$ cat src/rtl/pipe_stall_flush_seq.sv
// pipe_stall_flush_seq: turns single-cycle hazard requests into timed stall bubble trains
// and flush pulses for a 5-stage pipeline, with saturating stall/flush statistics.
module pipe_stall_flush_seq #(
    parameter int LOAD_STALL = 2,
    parameter int RAW_STALL  = 3,
    parameter int CNT_W      = 16
) (
    input  logic             clk,
    input  logic             rst_n,
    input  logic             load_use_req,
    input  logic             raw_req,
    input  logic             jump_id,
    input  logic             branch_taken_mem,
    input  logic             stat_clr,
    output logic             pc_we,
    output logic             ifid_we,
    output logic             idex_bubble,
    output logic             flush_ifid,
    output logic             flush_idex,
    output logic             flush_exmem,
    output logic             busy,
    output logic [CNT_W-1:0] stall_cycles,
    output logic [CNT_W-1:0] flush_events
);
    typedef enum logic [1:0] {RUN, STALL, FLUSH} state_t;

    state_t     state, state_nx;
    logic [2:0] remain, remain_nx, hold;
    logic       flush_acc;

    assign hold = load_use_req ? 3'(LOAD_STALL - 1) : 3'(RAW_STALL - 1);

    // Outputs are Mealy so the detection cycle itself is already stalled or flushed.
    always_comb begin
        pc_we       = 1'b1;
        ifid_we     = 1'b1;
        idex_bubble = 1'b0;
        flush_ifid  = 1'b0;
        flush_idex  = 1'b0;
        flush_exmem = 1'b0;
        state_nx    = RUN;
        remain_nx   = 3'd0;
        flush_acc   = 1'b0;
        if (branch_taken_mem) begin
            flush_ifid = 1'b1;
            flush_idex = 1'b1;
            state_nx   = FLUSH;
            flush_acc  = 1'b1;
        end else if (state == STALL) begin
            pc_we       = 1'b0;
            ifid_we     = 1'b0;
            idex_bubble = 1'b1;
            state_nx    = remain == 3'd1 ? RUN : STALL;
            remain_nx   = remain - 3'd1;
        end else if (state == FLUSH) begin
            flush_ifid = 1'b1;
            flush_idex = 1'b1;
        end else if (load_use_req || raw_req) begin
            pc_we       = 1'b0;
            ifid_we     = 1'b0;
            idex_bubble = 1'b1;
            state_nx    = hold == 3'd0 ? RUN : STALL;
            remain_nx   = hold;
        end else if (jump_id) begin
            flush_ifid = 1'b1;
            flush_acc  = 1'b1;
        end
    end

    always_ff @(posedge clk or negedge rst_n) begin
        if (!rst_n) begin
            state        <= RUN;
            remain       <= 3'd0;
            busy         <= 1'b0;
            stall_cycles <= '0;
            flush_events <= '0;
        end else begin
            state        <= state_nx;
            remain       <= remain_nx;
            busy         <= state_nx != RUN;
            stall_cycles <= stat_clr ? '0 :
                            (!pc_we && stall_cycles != '1) ? stall_cycles + CNT_W'(1) : stall_cycles;
            flush_events <= stat_clr ? '0 :
                            (flush_acc && flush_events != '1) ? flush_events + CNT_W'(1) : flush_events;
        end
    end
endmodule

$ cat config.mk
export PLATFORM = ihp-sg13g2
export DESIGN_NAME = pipe_stall_flush_seq
export DESIGN_NICKNAME = d
export VERILOG_FILES = /design/src/rtl/pipe_stall_flush_seq.sv
export SDC_FILE = /design/constraint.sdc
export NUM_CORES = 1
export LEC_CHECK = 0
export ABC_AREA = 1
export BUFFER_PORTS_ARGS = -buffer_cell sg13g2_buf_2
export CAP_MARGIN = 20
export CORE_UTILIZATION = 45
export CTS_BUF_LIST = sg13g2_buf_2 sg13g2_buf_4 sg13g2_buf_8
export CTS_CLUSTER_DIAMETER = 80
export DETAILED_ROUTE_END_ITERATION = 6
export PLACE_DENSITY = 0.76
export SETUP_SLACK_MARGIN = 0.15
export SLEW_MARGIN = 0
export SYNTH_ARGS = -nofsm -noshare
export SYNTH_HDL_FRONTEND = slang
export SYNTH_SLANG_ARGS = --single-unit
$ cat constraint.sdc
create_clock -name clk -period 5.2 [get_ports clk]
set_clock_uncertainty 0.05 [all_clocks]
set_input_delay 0.52 -clock clk [delete_from_list [all_inputs] [get_ports clk]]
set_output_delay 0.52 -clock clk [all_outputs]
set_load 0.1 [all_outputs]
==> results of run 1 <==
-- path summary, 6_finish.rpt --
kind	from	to	slack, ns	cells past startpoint
setup / recovery	stall_cycles[2]$_DFFE_PN0P_	stall_cycles[5]$_DFFE_PN0P_	2.91	13
setup reg to reg	stall_cycles[2]$_DFFE_PN0P_	stall_cycles[5]$_DFFE_PN0P_	2.91	13
hold / removal	remain[0]$_DFF_PN0_	remain[0]$_DFF_PN0_	0.25	1
hold reg to reg	remain[0]$_DFF_PN0_	remain[0]$_DFF_PN0_	0.25	1
max in group asynchronous	rst_n	flush_events[12]$_DFFE_PN0P_	3.91	4
min in group asynchronous	rst_n	stall_cycles[11]$_DFFE_PN0P_	0.49	1
-- where the power goes --
group | internal (mW) | total (mW) | switching [mW]
clock | 0.0646 | 0.131 | 0.0666
sequential | 0.402 | 0.406 | 0.00375
combinational | 0.0131 | 0.0657 | 0.0525
-- per-layer routing --
layer	wire, um	vias to the layer above	track usage [%]
Metal1	-	1106	-
Metal2	4020	853	16.5
Metal3	3070	39	9.95
Metal5	0	-	0
Metal4	189	0	0
-- metrics by stage --
step / utilization (%) / instance area (sq um) / cells / total power, mW
after global routing: 53.4 / 4530 / 358 / 0.625
final: 53.4 / 4530 / 358 / 0.603
after floorplan: - / 3990 / 296 / 0.461
after detailed placement: 51.7 / 4390 / 347 / 0.477
after global placement: 51.7 / 4390 / 347 / 0.476
after CTS: 53.4 / 4530 / 358 / 0.608
-- cell usage in the layout (no fill, tap or decap) --
master,n
a21oi_1,8
a221oi_1,1
and2_1,1
and3_1,1
buf_1,17
buf_2,44
buf_4,9
dfrbpq_1,38
inv_1,39
inv_2,2
inv_8,1
nand2_1,65
nand2_2,6
nand2b_1,1
nand3_1,34
nand3b_1,1
nand4_1,6
nor2_1,42
nor2b_1,3
nor3_1,25
nor3_2,6
nor4_1,1
o21ai_1,6
tielo,1
-- critical path, delay by kind of cell, from the launching register on --
kind          cells  cell delay, ns
buf+inv           4            0.51
flops             1            0.26
simple gates      9            1.34
-- state kept, by name, indices dropped and copies added, names as in the netlist --
signal	cells
remain	3
busy	1
stall_cycles	16
state	2
flush_events	16
-- cells by family (layout without fill, tap and decap cells) --
family,count (synthesis),after routing,synth area share (%)
buffers and inverters,50,112,8.92
AOI/OAI and AO/OA,15,15,3.55
and+or+nand+nor,192,192,40.7
other,1,1,0.182
DFF,38,38,46.7
-- layout make-up --
class / instances / area, sq um
tie cells: 1 / 7.26
clock inverters: 2 / 10.9
multi-input cells: 207 / 1760
flip-flops and latches: 38 / 1860
clock buffers: 9 / 131
fillers: 506 / 3960
repair buffers: 61 / 523
inverters: 40 / 234
==> flow_summary.yaml, run 1 <==
global_routing:
  track_usage_pct: 6.42
  grt_max_degree: 9
  grt_antenna_before_repair: 0
  grt_pass1_wl_um: 12100
  first_global_vias: 2083
  globalRouteOverflowTotal: 0
setup_path:
  cp-start-kind: "register"
  crit_arrival_ns: 2.34
  cp_max_fo: 8
  worst_path_max_delay_cell: "dfrbpq_1"
  critical_path.max_stage_delay_ns: 0.26
  crit_required_ns: 5.25
  path_class: "reg2reg"
  worstPathCellList: "inv_8 > nor3_2 > nand4_1 > nor3_2 > nand4_1 > nor3_2 > nand3_1 > nand2_2 > buf_1 > buf_1 > inv_1 > nand2_1 > nand2_1"
  cp_common_cell: "nor3_2"
  cp-end-kind: "register"
synth:
  yosysWarnings: 1
  ys_seq_area_share_pct: 46.7
  synth_area_leaders: "dfrbpq_1 47%, nand2_1 12%, nand3_1 7.7%"
  synth_cell_types: 23
  syn_avg_cell_area_sq_um: 13.5
  synthCells: 296
  synth.most_common_cell: "nand2_1"
  synth_ff_type: "dfrbpq_1"
  synthTopCellsByCount: "65 x nand2_1, 42 x nor2_1, 38 x dfrbpq_1"
  synth_fp_nets: 303
  synth_top_area_share_pct: 46.7
  syn-cell-area_sq_um: 3990
  synth_top_area_cell: "dfrbpq_1"
  ys_ff_latch: 38
sta:
  fmax_mhz: 437
  finalHoldViolations: 0
  rsz0062_at_grt: "no"
  timing.hold.ws_ns: 0.246
  finalCritPeriodShare_pct: 44.0
  tns_ns: 0
  setup_viol: 0
  slew_viol_final: 0
  period_needed_ns: 2.29
  setup_ws_ns: 2.91
  slew_headroom_pct: 85.7
  drv_fanout: 0
  worst_pin_slew_ns: 0.359
detailed_routing:
  drc: 0
  dr.pass1.iters: 4
  vias: 1998
  ant_nets: 0
  drt_wl_total_um: 7280
  drt_iter0_markers: 156
  vias_per_cell: 5.58
  wl_per_cell_um: 20.3
die:
  coreArea_sq_um: 8490
  die_y_um: 129
  start_util_pct: 47.0
  die_area_sq_um: 16700
  ios: 46
  taps: 0
  chipWidth_um: 129
  num_rows: 24
placed_design:
  place_congestion: 0.489
  hpwl_um: 5800
  port_buffers: 44
  place_ws_ns: 2.99
finish:
  area_growth_pct: 13.6
  antenna_cells: 0
  drive_above_1_share_pct: 19.0
  fin_nets: 365
clock_tree:
  cts.sinks: 38
  cts_setup_buffers: 0
  cts_buffers: 9
  clock_latency_ns: 0.22
  htreeDepth: 3
  cts_resized: 0
  clk_pin_slew_ns: 0.04
  cts_tree: "done"
  cts-root-buf: "buf_4"
  clk_path_buf_depth: 2
  ctsHoldBuffers: 0
power:
  power.density_nw_per_um2: 133
  cellLeakagePower_nw: 263
  vdd_drop_max_uv: 1120
job:
  cap_violations: 0
status:
  status: "complete, no violations"
hold_path:
  min_path_type: "reg2reg"
Power figures use the tool's default switching activity.
==> inputs of run 2 (changes only) <==
--- a/config.mk
+++ b/config.mk
@@ -12,7 +12,7 @@
 export CTS_BUF_LIST = sg13g2_buf_2 sg13g2_buf_4 sg13g2_buf_8
 export CTS_CLUSTER_DIAMETER = 80
 export DETAILED_ROUTE_END_ITERATION = 6
-export PLACE_DENSITY = 0.76
+export PLACE_DENSITY = 0.78
 export SETUP_SLACK_MARGIN = 0.15
 export SLEW_MARGIN = 0
 export SYNTH_ARGS = -nofsm -noshare
==> constraint.sdc (replaced) <==
create_clock -name clk -period 1.95 [get_ports clk]
set_clock_uncertainty 0.05 [all_clocks]
set_input_delay 0.195 -clock clk [delete_from_list [all_inputs] [get_ports clk]]
set_output_delay 0.195 -clock clk [all_outputs]
set_load 0.1 [all_outputs]
==> run 2 against run 1 <==
Sequential share of layout area fell by 4.1 points; worst setup slack got worse by 2.9 ns; count of clock-buffer cells in the layout rose by 5; die area did not move; cell count rose by 13%; design area rose by 12%.
==> flow_summary.yaml, run 2 (synthesized netlist as in run 1, its figures left out) <==
status:
  status: "complete, no violations"
clock_tree:
  clk_path_buf_depth: 2
  cts-root-buf: "buf_4"
  clock_latency_ns: 0.23
  cts_tree: "done"
  htreeDepth: 3
  cts.sinks: 38
  clk_pin_slew_ns: 0.05
  ctsHoldBuffers: 0
  cts_buffers: 9
setup_path:
  cp-start-kind: "register"
  path_buf_inv: 0
  worst_path_max_delay_cell: "nand4_1"
  crit_arrival_ns: 1.96
  cp_max_fo: 8
  path_class: "reg2reg"
  cp_top_family: "simple AND/OR/NAND/NOR gates"
  cp-end-kind: "register"
  critical_path.max_stage_delay_ns: 0.25
  worstPathCellList: "nand2_2 > nor3_2 > nand4_1 > nor3_2 > nand4_1 > nor3_2 > nand3_1 > nand2_2 > nand2_2 > nand2_1 > nand2_1"
  crit_required_ns: 2.01
die:
  die_area_sq_um: 16700
  ios: 46
  chipWidth_um: 129
  start_util_pct: 47.0
  num_rows: 24
  taps: 0
  die_y_um: 129
  coreArea_sq_um: 8490
global_routing:
  first_global_vias: 2044
  track_usage_pct: 6.74
  globalRouteOverflowTotal: 0
  grt_pass1_wl_um: 12300
  grt_max_degree: 9
  grt_antenna_before_repair: 0
finish:
  fin_nets: 408
  final_cell_mix: "55 x nand2_1, 53 x buf_1, 52 x buf_2"
  design_area_sq_um: 5070
  layout.cells.non_filler: 406
  drive_above_1_share_pct: 26.8
  antenna_cells: 0
  final_common_cell: "nand2_1"
  largestRegisters: "flush_events (16), stall_cycles (16), remain (3)"
  area_growth_pct: 27.1
sta:
  slew_viol_final: 0
  setup_viol: 0
  finalHoldViolations: 0
  drv_fanout: 0
  fmax_mhz: 527
  finalCritPeriodShare_pct: 97.3
  rsz0062_at_grt: "yes"
  period_needed_ns: 1.90
  timing.hold.ws_ns: 0.0365
  setup_ws_ns: 0.0524
  slew_headroom_pct: 86.3
  worst_pin_slew_ns: 0.344
detailed_routing:
  drt_wl_total_um: 8450
  vias_per_cell: 5.61
  vias: 2276
  drc: 0
  ant_nets: 0
  dr.pass1.iters: 4
  drt_iter0_markers: 171
  wl_metal3_um: 3360
  dr_wl_metal4_um: 349
  drt-metal2-wl_um: 4740
  wl_per_cell_um: 20.8
placed_design:
  place_ws_ns: 0.0502
  postPlaceCellArea_sq_um: 4460
  place_congestion: 0.490
  hpwl_um: 5780
  post-place-cells: 351
  port_buffers: 44
power:
  cellLeakagePower_nw: 239
  power.density_nw_per_um2: 337
  vdd_drop_max_uv: 2790
  total_power_mw: 1.71
job:
  cap_violations: 0
hold_path:
  min_path_type: "in2reg"
## run 2: per-layer routing
layer   GRT usage, %  vias to the layer above  part of all wire (%)
Metal5             0                        -                 0.047
Metal4             0                        2                   4.1
Metal3          9.69                       73                    40
Metal2          18.3                     1003                    56
Metal1             -                     1198                     -
## run 2: power by group
part           internal (mW)  switching, mW
Sequential              1.07        0.00934
Clock                  0.221          0.197
Combinational         0.0543          0.152
Total                   1.35          0.358
## run 2: what timing repair did
action / in CTS / in global routing
resized for setup: 1 / 26
setup buffers: 13 / 26
pin swaps: 3 / 20
setup endpoints to repair: 7 / 30
cloned: 0 / 0
## run 2: metrics by stage
step                      utilization, %  setup TNS, ns
after floorplan                        -          -3.68
after global placement              52.5              0
after detailed placement            52.5              0
after CTS                           55.9              0
after global routing                59.7         -0.945
final                               59.7              0
## run 2: final cells by class
| cell class | count | area, sq um |
|---|---|---|
| Clock buffer | 14 | 176 |
| Multi-Input combinational cell | 207 | 1830 |
| Fill cell | 475 | 3420 |
| Timing Repair Buffer | 104 | 905 |
| Clock inverter | 2 | 10.9 |
| Inverter | 40 | 259 |
| Tie cell | 1 | 7.26 |
| Sequential cell | 38 | 1880 |
## run 2: final timing paths
check	slack [ns]	end	startpoint	depth (start not counted)
min	0.04	state[1]$_DFF_PN0_	branch_taken_mem	1
min reg2reg	0.25	remain[0]$_DFF_PN0_	remain[0]$_DFF_PN0_	1
max reg2reg	0.05	stall_cycles[13]$_DFFE_PN0P_	stall_cycles[0]$_DFFE_PN0P_	11
max	0.05	stall_cycles[13]$_DFFE_PN0P_	stall_cycles[0]$_DFFE_PN0P_	11
max in group asynchronous	1.21	flush_events[12]$_DFFE_PN0P_	rst_n	3
min in group asynchronous	0.17	stall_cycles[6]$_DFFE_PN0P_	rst_n	1
==> inputs of run 3 (changes only) <==
--- a/config.mk
+++ b/config.mk
@@ -12,7 +12,7 @@
 export CTS_BUF_LIST = sg13g2_buf_2 sg13g2_buf_4 sg13g2_buf_8
 export CTS_CLUSTER_DIAMETER = 80
 export DETAILED_ROUTE_END_ITERATION = 6
-export PLACE_DENSITY = 0.78
+export PLACE_DENSITY = 0.79
 export SETUP_SLACK_MARGIN = 0.15
 export SLEW_MARGIN = 0
 export SYNTH_ARGS = -nofsm -noshare
==> run 3 against run 2 <==
Design area fell by 0.64%; count of clock-buffer cells in the layout stayed put; worst hold slack gained 0.0015 ns; sequential power barely moved; sequential cell count stayed put; first-iteration DRC count shrank 4.1%; clock power about the same; non-clock buffer count rose by 1; maximum frequency up 6.7%; die area is the same; global-route usage is 0.14 points higher; highest routed layer is now Metal4.
==> flow_summary.yaml, run 3 (synthesized netlist as in run 1, its figures left out) <==
status:
  status: "complete, no violations"
setup_path:
  path_class: "reg2reg"
  cp-end-kind: "register"
  timing.rr.end: "stall_cycles[7]$_DFFE_PN0P_"
  crit_required_ns: 2.02
  crit_arrival_ns: 1.85
  cp_top_family: "simple AND/OR/NAND/NOR gates"
  critical_path.max_stage_delay_ns: 0.21
  cp_max_fo: 8
  path_depth: 12
  cp-start-kind: "register"
  rr_startpoint: "stall_cycles[0]$_DFFE_PN0P_"
  worst_path_max_delay_cell: "dfrbpq_2"
  reg2reg_slack_ns: 0.17
  cp_common_cell: "nand2_2"
  worstPathCellList: "nand2_2 > nor3_2 > nand4_1 > nor3_2 > nand4_1 > nor3_2 > nand3_1 > nand2_2 > nand2_2 > buf_8 > nand2_2 > nand2_2"
  reg2regPathDepth: 12
  path_buf_inv: 1
finish:
  final_cell_mix: "55 x nand2_1, 55 x buf_1, 53 x buf_2"
  area_growth_pct: 26.3
  fin_util_pct: 59.3
  fin_nets: 409
  drive_above_1_share_pct: 26.8
  ff_latch_area_sq_um: 1880
  largestRegisters: "flush_events (16), stall_cycles (16), remain (3)"
  final.fill_count: 471
  multi_input_area_sq_um: 1830
  antenna_cells: 0
placed_design:
  port_buffers: 44
  hpwl_um: 5900
  place_congestion: 0.490
clock_tree:
  cts-root-buf: "buf_4"
  clock_latency_ns: 0.24
  cts_buffers: 9
  clk_pin_slew_ns: 0.05
  cts_tree: "done"
  ctsHoldBuffers: 0
  clk_path_buf_depth: 2
  htreeDepth: 3
  cts.sinks: 38
detailed_routing:
  ant_nets: 0
  dr.pass1.iters: 4
  wl_per_cell_um: 21.4
  vias: 2279
  drc: 0
  drt-metal2-wl_um: 4850
  dr_wl_metal4_um: 440
  drt_wl_total_um: 8700
  drt_iter0_markers: 164
  vias_per_cell: 5.60
  wl_metal3_um: 3410
die:
  chipWidth_um: 129
  ios: 46
  die_area_sq_um: 16700
  num_rows: 24
  taps: 0
  coreArea_sq_um: 8490
  die_y_um: 129
  start_util_pct: 47.0
sta:
  slew_viol_final: 0
  period_needed_ns: 1.78
  worst_pin_slew_ns: 0.463
  finalCritPeriodShare_pct: 91.2
  rsz0062_at_grt: "yes"
  fmax_mhz: 562
  finalHoldViolations: 0
  drv_fanout: 0
  setup_viol: 0
  slew_headroom_pct: 81.5
hold_path:
  min_path_type: "in2reg"
  hold_end: "state[1]$_DFF_PN0_"
  holdCritStartpoint: "branch_taken_mem"
  min_path_cells: 1
power:
  vdd_drop_max_uv: 2720
  cellLeakagePower_nw: 241
  power.density_nw_per_um2: 339
  total_power_mw: 1.71
global_routing:
  globalRouteOverflowTotal: 0
  grt_pass1_wl_um: 12800
  grt_max_degree: 9
  grt_antenna_before_repair: 0
  first_global_vias: 2114
  track_usage_pct: 6.89
job:
  cap_violations: 0
[run 3: area by class of cell]
class | count | area share, %
Sequential cell | 38 | 37.3
Inverter | 40 | 4.94
Timing Repair Buffer | 105 | 17.5
Clock buffer | 14 | 3.50
Clock inverter | 2 | 0.216
Tie cell | 1 | 0.144
Multi-Input combinational cell | 207 | 36.4
[run 3: routing by layer]
layer   share of wire (%)  GRT usage, %  vias up
Metal2                 56          18.3     1004
Metal1                  -             -     1197
Metal3                 39          10.0       78
Metal5                  0             0        -
Metal4                5.1         0.287        0
[run 3: worst max-delay path by stage]
stage	slack (ns)	startpoint	to
floorplan	-0.31	state[1]$_DFF_PN0_	pc_we
global placement	0.16	flush_events[0]$_DFFE_PN0P_	flush_events[1]$_DFFE_PN0P_
detailed placement	0.11	flush_events[0]$_DFFE_PN0P_	flush_events[0]$_DFFE_PN0P_
CTS	0.15	stall_cycles[0]$_DFFE_PN0P_	stall_cycles[7]$_DFFE_PN0P_
global route	0.07	stall_cycles[0]$_DFFE_PN0P_	stall_cycles[7]$_DFFE_PN0P_
finish	0.17	stall_cycles[0]$_DFFE_PN0P_	stall_cycles[7]$_DFFE_PN0P_
[run 3: power by group]
group          switching, mW  internal, mW
Combinational          0.152        0.0491
Sequential           0.00948          1.07
Clock                  0.200         0.221
Total                  0.362          1.34
[run 3: what timing repair did]
item / CTS / global route
endpoints found under the setup margin: 11 / 30
pin swaps: 3 / 18
resized for setup: 1 / 22
setup buffers: 11 / 30
[run 3: metrics by stage]
stage | cell area, sq um | setup WS [ns] | hold WS, ns | TNS [ns] | instances
final | 5030 | 0.172 | 0.0380 | 0 | 407
after global routing | 5030 | 0.0690 | 0.0103 | 0 | 407
after CTS | 4720 | 0.154 | 0.0243 | 0 | 377
after detailed placement | 4450 | 0.106 | 0.243 | 0 | 350
after global placement | 4450 | 0.158 | 0.243 | 0 | 350
after floorplan | 4060 | -0.310 | 0.177 | -3.68 | 296
